File: config.mk
export PLATFORM = asap7
export DESIGN_NAME = frame_check
export DESIGN_NICKNAME = d
export VERILOG_FILES = /design/src/rtl/uart_rx_pkg.sv /design/src/rtl/sat_counter.sv /design/src/rtl/frame_check.sv
export SDC_FILE = /design/constraint.sdc
export NUM_CORES = 1
export LEC_CHECK = 0
export ABC_AREA = 1
export BUFFER_PORTS_ARGS = -buffer_cell BUFx2_ASAP7_75t_R
export CAP_MARGIN = 0
export CORE_ASPECT_RATIO = 0.5
export CORE_MARGIN = 2
export CORE_UTILIZATION = 40
export CORNER = BC
export DETAILED_ROUTE_END_ITERATION = 16
export GPL_TIMING_DRIVEN = 0
export PLACE_DENSITY_LB_ADDON = 0.1
export SYNTH_ARGS = -nofsm -noshare
export SYNTH_HDL_FRONTEND = slang
export SYNTH_SLANG_ARGS = --single-unit
export TNS_END_PERCENT = 5
File: constraint.sdc
# times in ps, capacitances in fF
create_clock -name clk_based_on_prescale -period 175 [get_ports clk_based_on_prescale]
set_input_delay 26.25 -clock clk_based_on_prescale [delete_from_list [all_inputs] [get_ports clk_based_on_prescale]]
set_output_delay 26.25 -clock clk_based_on_prescale [all_outputs]
set_load 2 [all_outputs]
File: src/rtl/uart_rx_pkg.sv
// Shared definitions for the UART receive path: FSM encoding and parity constants.
package uart_rx_pkg;

  // Frame-check FSM states.
  typedef enum logic [2:0] {
    IDLE   = 3'd0,
    DATA   = 3'd1,
    PARITY = 3'd2,
    STOP   = 3'd3,
    DONE   = 3'd4
  } state_t;

  // Parity-type selector values.
  localparam logic PAR_EVEN = 1'b0;
  localparam logic PAR_ODD  = 1'b1;

  // Bit counter width: covers up to 9 data bits and 2 stop bits.
  localparam int BIT_CNT_W = 4;

endpackage

File: src/rtl/sat_counter.sv
// Saturating up-counter with synchronous clear; clear beats increment.
module sat_counter #(
  parameter int WIDTH = 8
) (
  input  logic             clk_based_on_prescale,
  input  logic             asy_reset,
  input  logic             inc,
  input  logic             clr,
  output logic [WIDTH-1:0] count
);

  logic [WIDTH-1:0] count_reg;

  // Count up on inc, hold at all-ones, clear on reset or clr.
  always_ff @(posedge clk_based_on_prescale) begin
    if (!asy_reset || clr) begin
      count_reg <= '0;
    end else if (inc && (count_reg != {WIDTH{1'b1}})) begin
      count_reg <= count_reg + WIDTH'(1);
    end
  end

  assign count = count_reg;

endmodule

File: src/rtl/frame_check.sv
// Checks one serial frame (data, optional parity, stop bits) from mid-bit samples
// and reports the word, per-frame error flags and saturating error counts.
module frame_check
  import uart_rx_pkg::*;
#(
  parameter int DATA_WIDTH    = 8,
  parameter int STOP_BITS     = 1,
  parameter int ERR_CNT_WIDTH = 8
) (
  input  logic                     clk_based_on_prescale,
  input  logic                     asy_reset,
  input  logic                     frame_start,
  input  logic                     bit_valid,
  input  logic                     sampled_data,
  input  logic                     par_en,
  input  logic                     par_type,
  input  logic                     err_cnt_clr,
  output logic [DATA_WIDTH-1:0]    data_out,
  output logic                     data_valid,
  output logic                     parity_error,
  output logic                     stop_error,
  output logic                     frame_done,
  output logic                     busy,
  output logic [ERR_CNT_WIDTH-1:0] par_err_cnt,
  output logic [ERR_CNT_WIDTH-1:0] stop_err_cnt
);

  localparam logic [BIT_CNT_W-1:0] LAST_DATA = BIT_CNT_W'(DATA_WIDTH - 1);
  localparam logic [BIT_CNT_W-1:0] LAST_STOP = BIT_CNT_W'(STOP_BITS - 1);

  state_t                  state_reg, state_next;
  logic [BIT_CNT_W-1:0]    bit_cnt_reg, bit_cnt_next;
  logic [DATA_WIDTH-1:0]   data_out_reg;
  logic [DATA_WIDTH-1:0]   bit_sel;
  logic                    xor_reg;
  logic                    par_en_reg;
  logic                    par_type_reg;
  logic                    parity_error_reg;
  logic                    stop_error_reg;
  logic                    shift_en;

  // A data bit is taken only in DATA and never in a cycle that restarts the frame.
  assign shift_en = bit_valid && !frame_start && (state_reg == DATA);

  // One-hot decode of the bit counter selecting which data bit the sample lands in.
  genvar gi;
  generate
    for (gi = 0; gi < DATA_WIDTH; gi++) begin : g_bit_sel
      assign bit_sel[gi] = (bit_cnt_reg == BIT_CNT_W'(gi));
    end
  endgenerate

  // State and bit counter registers.
  always_ff @(posedge clk_based_on_prescale) begin
    if (!asy_reset) begin
      state_reg   <= IDLE;
      bit_cnt_reg <= '0;
    end else begin
      state_reg   <= state_next;
      bit_cnt_reg <= bit_cnt_next;
    end
  end

  // Next-state, bit counting and frame status outputs; frame_start restarts from any state.
  always_comb begin
    state_next   = state_reg;
    bit_cnt_next = bit_cnt_reg;
    busy         = (state_reg != IDLE);
    frame_done   = (state_reg == DONE);
    data_valid   = (state_reg == DONE) && !parity_error_reg && !stop_error_reg;
    if (frame_start) begin
      state_next   = DATA;
      bit_cnt_next = '0;
    end else begin
      case (state_reg)
        IDLE: begin
          state_next = IDLE;
        end
        DATA: begin
          if (bit_valid) begin
            if (bit_cnt_reg == LAST_DATA) begin
              state_next   = par_en_reg ? PARITY : STOP;
              bit_cnt_next = '0;
            end else begin
              bit_cnt_next = bit_cnt_reg + BIT_CNT_W'(1);
            end
          end
        end
        PARITY: begin
          if (bit_valid) begin
            state_next = STOP;
          end
        end
        STOP: begin
          if (bit_valid) begin
            if (bit_cnt_reg == LAST_STOP) begin
              state_next   = DONE;
              bit_cnt_next = '0;
            end else begin
              bit_cnt_next = bit_cnt_reg + BIT_CNT_W'(1);
            end
          end
        end
        DONE: begin
          state_next = IDLE;
        end
        default: begin
          state_next   = IDLE;
          bit_cnt_next = '0;
        end
      endcase
    end
  end

  // Per-frame datapath: settings capture, running XOR and error flags.
  always_ff @(posedge clk_based_on_prescale) begin
    if (!asy_reset) begin
      xor_reg          <= 1'b0;
      par_en_reg       <= 1'b0;
      par_type_reg     <= PAR_EVEN;
      parity_error_reg <= 1'b0;
      stop_error_reg   <= 1'b0;
    end else if (frame_start) begin
      xor_reg          <= 1'b0;
      par_en_reg       <= par_en;
      par_type_reg     <= par_type;
      parity_error_reg <= 1'b0;
      stop_error_reg   <= 1'b0;
    end else if (bit_valid) begin
      case (state_reg)
        DATA:    xor_reg <= xor_reg ^ sampled_data;
        PARITY:  parity_error_reg <= xor_reg ^ sampled_data ^ (par_type_reg == PAR_ODD);
        STOP:    if (!sampled_data) stop_error_reg <= 1'b1;
        default: ;
      endcase
    end
  end

  // Assemble the word LSB first; bits hold until the next frame overwrites them.
  always_ff @(posedge clk_based_on_prescale) begin
    if (!asy_reset) begin
      data_out_reg <= '0;
    end else begin
      for (int i = 0; i < DATA_WIDTH; i++) begin
        if (shift_en && bit_sel[i]) begin
          data_out_reg[i] <= sampled_data;
        end
      end
    end
  end

  assign data_out     = data_out_reg;
  assign parity_error = parity_error_reg;
  assign stop_error   = stop_error_reg;

  sat_counter #(.WIDTH(ERR_CNT_WIDTH)) u_par_cnt (
    .clk_based_on_prescale (clk_based_on_prescale),
    .asy_reset             (asy_reset),
    .inc                   (frame_done && parity_error_reg),
    .clr                   (err_cnt_clr),
    .count                 (par_err_cnt)
  );

  sat_counter #(.WIDTH(ERR_CNT_WIDTH)) u_stop_cnt (
    .clk_based_on_prescale (clk_based_on_prescale),
    .asy_reset             (asy_reset),
    .inc                   (frame_done && stop_error_reg),
    .clr                   (err_cnt_clr),
    .count                 (stop_err_cnt)
  );

endmodule

==> run_results.csv, run 1 <==
group,metric,value,unit
synth,synth_cells,265,
finish,area_growth,17.4,%
power_and_ir_drop,ir_worst_vdd,6.38,mV
clock_tree,numCtsBuffers,5,
synth,yosys.area_share.adder,0,%
job,maxCapViolCount,0,
power_and_ir_drop,intPower,0.000462,W
sta,worstMarginPinSlew,58.2,ps
sta,rsz0062_at_grt,"yes",
clock_tree,cts_tree,"built",
sta,hold_viol,0,
finish,final_cells,360,
sta,fmax,5.79,GHz
synth,yosysTopAreaCell,"DFFHQNx1",
sta,fin_crit_sh,98.7,%
global_route,gr-total-overflow,0,
finish,seqCellArea,10.5,um2
power_and_ir_drop,p_sw,0.000161,W
sta,slew_headroom,81.8,%
worst_setup_path,crit_type,"reg2out",
placed_design,io_buffers,35,
floorplan,die_y,10.3,um
detailed_routing,postRouteAntennaNets,0,
synth,synthSimpleGateAreaFrac,31.5,%
global_route,grt_pass1_wl,963,um
synth,ys_types,25,
finish,multi_input_area,18.4,um2
worst_setup_path,crit_chain,"BUFx6f, NAND2x2, NOR2x2, AND3x1, BUFx3",
detailed_routing,m2_length,270,um
placed_design,dp_hpwl,466,um
status,outcome,"finished, final reports clean",
sta,final-setup-viol-count,0,
detailed_routing,vias,2154,
sta,holdWs,1.05,ps
detailed_routing,first_pass_iters,2,
detailed_routing,drt-wirelength-per-cell,1.63,um
floorplan,io_pins,37,
detailed_routing,route.m4.wl,34,um
power_and_ir_drop,power.leakage,24.1,nW
synth,ys_warn_count,1,
clock_tree,cts_buffer_depth,2,
power_and_ir_drop,power_density,16600,nW/um2
clock_tree,cts_root_buffer,"BUFx4",
synth,synth.area.top_cells,"DFFHQNx1 33%, AOI21x1 9.8%, NOR2x1 7.6%, NAND3x1 7.0%, INVx1 6.8%",
detailed_routing,drc,0,
worst_setup_path,cp-end-kind,"output port",
worst_setup_path,cp_slowest_cell,"DFFHQNx1",
worst_setup_path,cp.arrival,147,ps
power_and_ir_drop,seqPwrFrac,50.8,%
power_and_ir_drop,p_sw_share,25.8,%
power_and_ir_drop,p_comb_share,13.8,%
finish,drive_gt1_share,31.3,%
placed_design,gp_congestion,0.513,
global_route,grt_max_degree,11,
synth,syn_area,32.0,um2
clock_tree,htreeDepth,2,
synth,yosysSeqAreaShare,32.8,%
worst_setup_path,slowest_delay,40,ps
synth,synth-compound-area-share,21.3,%
synth,synth-seq-cells,36,
placed_design,place_inst,344,
finish,diodes,0,
detailed_routing,viasPerCell,5.98,
clock_tree,clock-sinks,36,
sta,min_period,173,ps
floorplan,start_util,42.9,%
detailed_routing,drt_iter0_markers,28,
clock_tree,clock_latency,42,ps
synth,synth_comb_area_leader,"simple AND/OR/NAND/NOR gates",
worst_setup_path,crit_buf_inv,2,
floorplan,dieArea,172,um2
global_route,grt_pass1_vias,2079,
floorplan,rows,22,
finish,nNetsFinal,324,
worst_setup_path,crit_path_start_kind,"register",
global_route,track_usage,4.29,%
worst_setup_path,cp.required,149,ps
finish,fillCellCount,417,
worst_setup_path,crit_family,"flip-flops",
detailed_routing,totalWireLength,585,um
sta,fin_skew,2.45,ps
sta,finalMaxSlewViolations,0,
power_and_ir_drop,power_frac_clock,35.4,%
worst_hold_path,hold_class,"in2reg",
synth,synth_xor_area_share,4.09,%
detailed_routing,dr_wl_m3,265,um
worst_setup_path,path_max_fanout,6,
synth,synth_nets,273,
clock_tree,clk_pin_slew_worst_paths,17,ps
synth,synth.avg_cell_area,0.121,um2
floorplan,core_area,74.7,um2
synth,synth_top_area_share,32.8,%
floorplan,die_w,16.7,um
-- synth_stat cells --
cell type and number:
AO31x2 1, BUFx6f 4, INVx1 50, BUFx4f 1, XOR2x2 6, AOI21x1 27
NOR2x2 3, AND2x2 13, NOR3x1 2, DFFHQNx1 36, NAND2x1 24, NOR2x1 28
OR2x2 2, OA21x2 4, AOI211x1 1, AND3x1 8, OR4x1 1, NAND3x1 14
AO21x1 14, OAI21x1 12, BUFx2 1, OA211x2 2, INVx2 6, XOR2x1 2
NAND2x2 3
-- power by group through the flow --
| stage | registers, W | clock network [W] | logic, W |
|---|---|---|---|
| 4_1_cts | 0.000317 | 0.000225 | 0.0000832 |
| 2_1_floorplan | 0.000328 | 0 | 0.0000694 |
| 3_3_place_gp | 0.000328 | 0 | 0.0000820 |
| 6_report | 0.000317 | 0.000221 | 0.0000859 |
| 3_5_place_dp | 0.000328 | 0 | 0.0000824 |
| 5_1_grt | 0.000316 | 0.000235 | 0.0000901 |
-- kinds of logic after synthesis --
group	after synthesis
xor+xnor	8
simple gates	98
buf+inv	62
compound gates	61
flops	36
-- layer usage --
metal  global-route usage [%]  part of all wire, %  vias up
M7                          0                    0        -
M6                          0                    0        0
M5                       1.04                  2.4        0
M4                       2.01                  5.8       26
M3                       7.77                   45       65
M2                       10.0                   46     1140
M1                          -                    -      923
-- worst paths after layout --
kind / start / to / slack [ps] / cells after the start
min: asy_reset / data_out[0] / 1 / 3
max reg2reg: state_reg[0] / u_stop_cnt.count[0] / 3 / 8
min reg2reg: u_stop_cnt.count[7] / u_stop_cnt.count[7] / 37 / 1
max: state_reg[1] / data_valid / 2 / 5
-- worst register-to-register path: stages, from the launching register on --
cell      delay [ps]
DFFHQNx1          38
BUFx6f            17
NAND2x2           11
NOR2x2             9
BUFx4f            17
NAND2x2           13
AOI21x1           23
XOR2x1            28
NOR2x1             9
-- through the flow --
step / util (%) / TNS [ps] / area (um2) / setup slack (ps) / power (W)
after global placement: 48.0 / -36.7 / 35.9 / -9.20 / 0.000410
after CTS: 49.5 / -0.0535 / 37.0 / -0.0535 / 0.000625
after detailed placement: 48.0 / -44.1 / 35.9 / -9.90 / 0.000410
after global routing: 50.4 / -10.4 / 37.6 / -4.62 / 0.000641
after floorplan: - / 0 / 32.0 / 2.49 / 0.000397
final: 50.4 / 0 / 37.6 / 2.20 / 0.000623
-- layout by cell type, fill, tap and decap left out --
cell type	n
OA21x2	4
BUFx6f	4
AND3x1	8
INVx2	7
DFFHQNx2	1
BUFx4f	2
AOI211x1	1
AO31x2	1
BUFx12	1
NAND2x1	24
DFFHQNx1	35
OR2x2	2
BUFx3	7
NOR3x1	2
AOI21x1	28
AND2x2	13
BUFx4	5
XOR2x2	6
NAND3x1	14
AO21x1	14
INVx1	49
NOR2x2	4
OR4x1	1
OAI21x1	12
BUFx2	37
NOR2x1	27
OA211x2	2
XOR2x1	2
NAND2x2	3
-- repair_timing --
action | 4_1_cts | 5_1_grt
pin swaps | 1 | 5
cloned | 1 | 0
endpoints found under the setup margin | 5 | 11
setup buffers | 1 | 6
resized for setup | 2 | 3
endpoints found under the hold margin | 1 | 0
hold buffers | 1 | 0
-- cell type report --
class,instances,share of cell area (%)
clock buffer,7,2.17
buffer,6,2.05
timing repair buffer,43,8.72
tap,44,3.41
inverter,56,6.78
sequential,36,27.9
multi-input combinational,168,48.9
Note: power is estimated with default switching activity, not from simulation.
==> run 2: changes to the inputs <==
--- a/config.mk
+++ b/config.mk
@@ -8,7 +8,7 @@
 export ABC_AREA = 1
 export BUFFER_PORTS_ARGS = -buffer_cell BUFx2_ASAP7_75t_R
 export CAP_MARGIN = 0
-export CORE_ASPECT_RATIO = 0.5
+export CORE_ASPECT_RATIO = 0.8
 export CORE_MARGIN = 2
 export CORE_UTILIZATION = 40
 export CORNER = BC
==> run 2 against run 1 <==
The run now ends with setup timing unresolved. Fmax fell by 1.4%. Non-clock buffer count fell by 3. Sequential share of layout area rose by 0.087 points. Combinational power fell by 0.5%. Via count fell by 2.7%. Clock skew rose by 0.51 ps. Cell count rose by 2.8%. First-iteration DRC count rose by 18%. Sequential power barely moved. Utilization fell by 2.1 points.
==> run_results.csv, run 2 (synthesized netlist as in run 1, its figures left out) <==
group,metric,value,unit
status,outcome,"finished with violations",
status,violations,"setup timing",
power_and_ir_drop,power_frac_clock,31.9,%
finish,area_growth,17.1,%
floorplan,die_y,12.0,um
detailed_routing,first_pass_iters,3,
clock_tree,cts_buffer_depth,2,
sta,finalMaxSlewViolations,0,
worst_hold_path,min_delay_path_depth,3,
placed_design,dp_hpwl,476,um
sta,fin_skew,2.96,ps
power_and_ir_drop,p_sw,0.000158,W
sta,fmax,5.71,GHz
sta,min_period,175,ps
floorplan,die_w,14.0,um
finish,seqCellArea,10.5,um2
sta,worstMarginPinSlew,70.6,ps
power_and_ir_drop,power_density,15700,nW/um2
global_route,grt_max_degree,11,
clock_tree,numCtsBuffers,5,
placed_design,place_ws,-12.3,ps
clock_tree,cts_tree,"built",
finish,final_cells,370,
power_and_ir_drop,p_comb_share,14.5,%
worst_setup_path,path_max_fanout,9,
power_and_ir_drop,ir_worst_vdd,4.10,mV
sta,hold_viol,0,
worst_hold_path,holdPathEnd,"data_out[0]",
global_route,grt_pass1_wl,969,um
worst_setup_path,cp.required,205,ps
global_route,track_usage,4.36,%
sta,fin_crit_sh,100,%
finish,multi_input_area,18.3,um2
finish,diodes,0,
floorplan,start_util,41.2,%
clock_tree,cts_root_buffer,"BUFx2",
detailed_routing,vias,2096,
clock_tree,clock-sinks,36,
worst_setup_path,reg2regPathDepth,8,
detailed_routing,drt_iter0_markers,33,
power_and_ir_drop,seqPwrFrac,53.6,%
finish,drive_gt1_share,30.8,%
sta,rsz0062_at_grt,"yes",
finish,fillCellCount,426,
worst_hold_path,hold_class,"in2reg",
placed_design,io_buffers,35,
worst_hold_path,hold_start,"asy_reset",
floorplan,rows,29,
detailed_routing,postRouteAntennaNets,0,
detailed_routing,totalWireLength,577,um
sta,slew_headroom,77.9,%
worst_setup_path,crit_path_start_kind,"register",
power_and_ir_drop,p_sw_share,26.9,%
sta,finalWorstSetupSlack,-0.281,ps
global_route,gr-total-overflow,0,
finish,nNetsFinal,320,
worst_setup_path,cp-end-kind,"register",
global_route,grt_pass1_vias,2077,
placed_design,place_inst,358,
clock_tree,clock_latency,38,ps
placed_design,gp_congestion,0.526,
floorplan,core_area,77.8,um2
clock_tree,clk_pin_slew_worst_paths,24,ps
job,maxCapViolCount,0,
worst_setup_path,reg2reg_to,"u_par_cnt.count[0]",
detailed_routing,drt-wirelength-per-cell,1.56,um
floorplan,dieArea,168,um2
detailed_routing,drc,0,
power_and_ir_drop,power.leakage,23.5,nW
floorplan,io_pins,37,
finish,final_cell_mix,"49 x INVx1, 42 x BUFx2, 35 x DFFHQNx1, 27 x NOR2x1, 27 x AOI21x1",
worst_setup_path,reg2reg_slack,-0.3,ps
worst_setup_path,cp.arrival,206,ps
power_and_ir_drop,intPower,0.000430,W
detailed_routing,viasPerCell,5.66,
clock_tree,htreeDepth,2,
sta,final-setup-viol-count,1,
worst_setup_path,crit_type,"reg2reg",
worst_setup_path,r2r_start,"state_reg[1]",
finish,layout_commonest_cell,"INVx1",
[run 2: cell types whose count changed in the layout (fill, tap and decap cells not counted), sizes merged]
cell,previous run,this run
BUF,56,53
AOI21,28,27
[run 2: cell type report]
| type | instances | area share (%) |
|---|---|---|
| clock buffer | 7 | 1.79 |
| inverter | 56 | 6.80 |
| tap | 58 | 4.51 |
| multi-input combinational | 167 | 48.8 |
| sequential | 36 | 28.0 |
| buffer | 6 | 2.14 |
| timing repair buffer | 40 | 7.97 |
[run 2: layer usage]
metal / part of all wire, % / up-vias / GRT usage (%) / wire length, um
M1: - / 912 / - / -
M2: 48 / 1086 / 10.6 / 276
M3: 44 / 70 / 7.92 / 252
M4: 5.4 / 28 / 1.87 / 31
M5: 2.9 / 0 / 0.899 / 17
M6: 0 / 0 / 0 / 0
M7: 0 / - / 0 / 0
[run 2: power by group through the flow]
stage                     clock network, W   logic, W  registers [W]
after global placement                   0  0.0000829       0.000328
final                             0.000188  0.0000855       0.000315
after global routing              0.000202  0.0000900       0.000316
after CTS                         0.000194  0.0000856       0.000315
after detailed placement                 0  0.0000829       0.000328
after floorplan                          0  0.0000694       0.000328
[run 2: repair_timing]
action                                  CTS  global route
gates resized for setup                   3             2
endpoints found under the setup margin    8            13
setup buffers                             3             1
cloned                                    0             0
hold endpoints to repair                  0             1
hold buffers                              0             1
pin swaps                                 3             7
[run 2: metrics by stage]
step | TNS (ps) | total power, W | area [um2] | hold slack [ps] | util (%)
after global routing | -41.1 | 0.000608 | 37.5 | 1.53 | 48.2
after detailed placement | -50.4 | 0.000411 | 36.3 | 36.6 | 46.6
after CTS | -5.06 | 0.000595 | 37.3 | 0.191 | 48.0
after global placement | -44.2 | 0.000411 | 36.3 | 36.0 | 46.6
final | -0.281 | 0.000589 | 37.5 | 4.33 | 48.2
after floorplan | 0 | 0.000397 | 32.0 | 25.3 | -
[run 2: critical path, stage by stage, from the launching register on]
cell and delay [ps]:
DFFHQNx1 40, BUFx6f 18, NAND2x2 11, NOR2x2 10, BUFx3 16, NAND2x2 8, AOI21x1 25, XOR2x1 28
NOR2x2 8
[run 2: worst max path at each step]
| stage | start | slack, ps | cells past startpoint | to |
|---|---|---|---|---|
| floorplan | u_stop_cnt.count[0] | 2 | 6 | u_stop_cnt.count[0] |
| global placement | asy_reset | -11 | 7 | u_stop_cnt.count[2] |
| detailed placement | asy_reset | -12 | 7 | u_stop_cnt.count[2] |
| CTS | state_reg[0] | -4 | 5 | data_valid |
| global route | state_reg[0] | -7 | 5 | data_valid |
| finish | state_reg[1] | -0.3 | 8 | u_par_cnt.count[0] |
==> run 3: changes to the inputs <==
--- a/config.mk
+++ b/config.mk
@@ -10,7 +10,7 @@
 export CAP_MARGIN = 0
 export CORE_ASPECT_RATIO = 0.8
 export CORE_MARGIN = 2
-export CORE_UTILIZATION = 40
+export CORE_UTILIZATION = 52
 export CORNER = BC
 export DETAILED_ROUTE_END_ITERATION = 16
 export GPL_TIMING_DRIVEN = 0
==> run 3 against run 2 <==
The run now ends clean. Clock power grew 32%. Cell count shrank 0.81%. Utilization grew 16 points. Combinational power is essentially flat. Sequential share of layout area shrank 0.32 points. Hold slack lost 0.21 ps. Routed wire length shrank 1.0%. Global-route usage grew 0.69 points. Largest power group unchanged. Final area grew 1.2%. Count of clock-buffer cells in the layout grew 1. Sequential power is essentially flat.
==> run_results.csv, run 3 (synthesized netlist as in run 1, its figures left out) <==
group,metric,value,unit
clock_tree,cts_root_buffer,"BUFx2",
worst_setup_path,cp-end-kind,"register",
worst_setup_path,cp_slowest_cell,"DFFHQNx1",
finish,area_growth,18.4,%
worst_hold_path,hold_class,"in2reg",
floorplan,core_area,58.7,um2
power_and_ir_drop,intPower,0.000482,W
detailed_routing,drc,0,
sta,min_period,173,ps
global_route,grt_max_degree,12,
placed_design,place_ws,-9.03,ps
worst_setup_path,crit_chain,"BUFx6f, NAND2x2, NOR2x2, BUFx3, NAND2x2, AOI21x1, XOR2x1, NOR2x1",
clock_tree,clock-sinks,36,
floorplan,io_pins,37,
floorplan,dieArea,141,um2
placed_design,dp_hpwl,453,um
finish,final_util,64.7,%
sta,fin_setup_tns,0,ps
power_and_ir_drop,ir_worst_vdd,6.77,mV
power_and_ir_drop,p_sw,0.000167,W
detailed_routing,drt_iter0_markers,38,
sta,hold_viol,0,
worst_setup_path,cp.arrival,205,ps
power_and_ir_drop,power_density,17100,nW/um2
placed_design,gp_congestion,0.558,
clock_tree,cts_buffer_depth,2,
detailed_routing,viasPerCell,5.85,
sta,fin_crit_sh,99.1,%
clock_tree,cts_tree,"built",
detailed_routing,vias,2146,
sta,rsz0062_at_grt,"yes",
job,maxCapViolCount,0,
power_and_ir_drop,power.total,0.000649,W
detailed_routing,postRouteAntennaNets,0,
status,outcome,"finished, final reports clean",
worst_setup_path,cp.required,207,ps
floorplan,die_y,11.0,um
finish,nNetsFinal,324,
global_route,track_usage,5.06,%
worst_setup_path,crit_family,"flip-flops",
finish,drive_gt1_share,31.2,%
global_route,grt_pass1_wl,916,um
worst_setup_path,path_max_fanout,7,
worst_setup_path,crit_path_start_kind,"register",
floorplan,die_w,12.8,um
power_and_ir_drop,power.leakage,24.2,nW
detailed_routing,first_pass_iters,2,
detailed_routing,totalWireLength,571,um
sta,finalMaxSlewViolations,0,
placed_design,place_inst,350,
global_route,gr-total-overflow,0,
power_and_ir_drop,seqPwrFrac,48.6,%
clock_tree,clk_pin_slew_worst_paths,25,ps
sta,finalWorstSetupSlack,1.51,ps
finish,diodes,0,
clock_tree,numCtsBuffers,5,
floorplan,rows,25,
sta,slew_headroom,82.0,%
sta,final-setup-viol-count,0,
sta,worstMarginPinSlew,57.5,ps
clock_tree,clock_latency,40,ps
power_and_ir_drop,power_frac_clock,38.2,%
sta,fin_skew,3.48,ps
finish,final_cell_mix,"49 x INVx1, 42 x BUFx2, 35 x DFFHQNx1, 28 x NOR2x1, 28 x AOI21x1",
placed_design,io_buffers,35,
floorplan,start_util,54.6,%
worst_setup_path,cp_common_cell,"NAND2x2",
power_and_ir_drop,p_comb_share,13.2,%
worst_setup_path,slowest_delay,41,ps
finish,layout_commonest_cell,"INVx1",
clock_tree,htreeDepth,2,
detailed_routing,drt-wirelength-per-cell,1.56,um
sta,fmax,5.76,GHz
worst_setup_path,crit_buf_inv,2,
power_and_ir_drop,p_sw_share,25.7,%
worst_setup_path,crit_type,"reg2reg",
finish,final_cells,367,
finish,fillCellCount,344,
global_route,grt_pass1_vias,1916,
[run 3: cell count changes in the layout (fill, tap and decap cells not counted)]
| cell | change |
|---|---|
| NOR2x2 | -1 |
| AOI21x1 | +1 |
| NOR2x1 | +1 |
| BUFx24 | +1 |
| BUFx3 | +2 |
| BUFx4f | +2 |
| BUFx12 | -1 |
[run 3: tightest hold or removal path: stages]
cell	delay, ps
BUFx2	14
AOI21x1	8
AOI21x1	7
[run 3: what timing repair did]
action | CTS | global route
pin swaps | 1 | 1
setup buffers | 6 | 0
hold buffers | 1 | 1
endpoints found under the hold margin | 1 | 1
gates cloned | 0 | 1
resized for setup | 2 | 4
endpoints found under the setup margin | 5 | 14
[run 3: power groups by stage]
stage | registers, W | clock network (W) | logic, W
3_5_place_dp | 0.000328 | 0 | 0.0000823
3_3_place_gp | 0.000328 | 0 | 0.0000823
6_report | 0.000315 | 0.000248 | 0.0000857
5_1_grt | 0.000316 | 0.000260 | 0.0000894
4_1_cts | 0.000315 | 0.000250 | 0.0000853
2_1_floorplan | 0.000328 | 0 | 0.0000694
[run 3: metal layers]
layer,global-route usage (%),wire length (um),vias to the layer above
M3,8.31,229,104
M1,-,-,925
M7,0,0,-
M6,0,0,0
M5,1.90,23,0
M4,2.23,56,28
M2,12.4,261,1089
[run 3: area by class of cell]
class	instances	area, um2	share of cell area, %
plain buffers	6	0.773	2.04
clock buffers	8	0.991	2.61
inverters	56	2.55	6.72
multi-input cells	168	18.4	48.4
flip-flops and latches	36	10.5	27.7
well taps	50	1.46	3.84
repair buffers	43	3.31	8.72
[run 3: metrics by stage]
stage / hold WS (ps) / cell area [um2]
global placement: 36.2 / 36.1
floorplan: 25.3 / 32.0
finish: 4.12 / 38.0
global route: 2.69 / 38.0
detailed placement: 36.7 / 36.1
CTS: 0.453 / 37.7
[run 3: path summary, 6_finish.rpt]
| kind | depth (start not counted) | to | slack (ps) | from |
|---|---|---|---|---|
| worst max-delay path | 8 | u_stop_cnt.count[0] | 2 | state_reg[0] |
| worst max register to register | 8 | u_stop_cnt.count[0] | 2 | state_reg[0] |
| worst min register to register | 1 | u_stop_cnt.count[7] | 37 | u_stop_cnt.count[7] |
| worst min-delay path | 3 | state_reg[0] | 4 | frame_start |
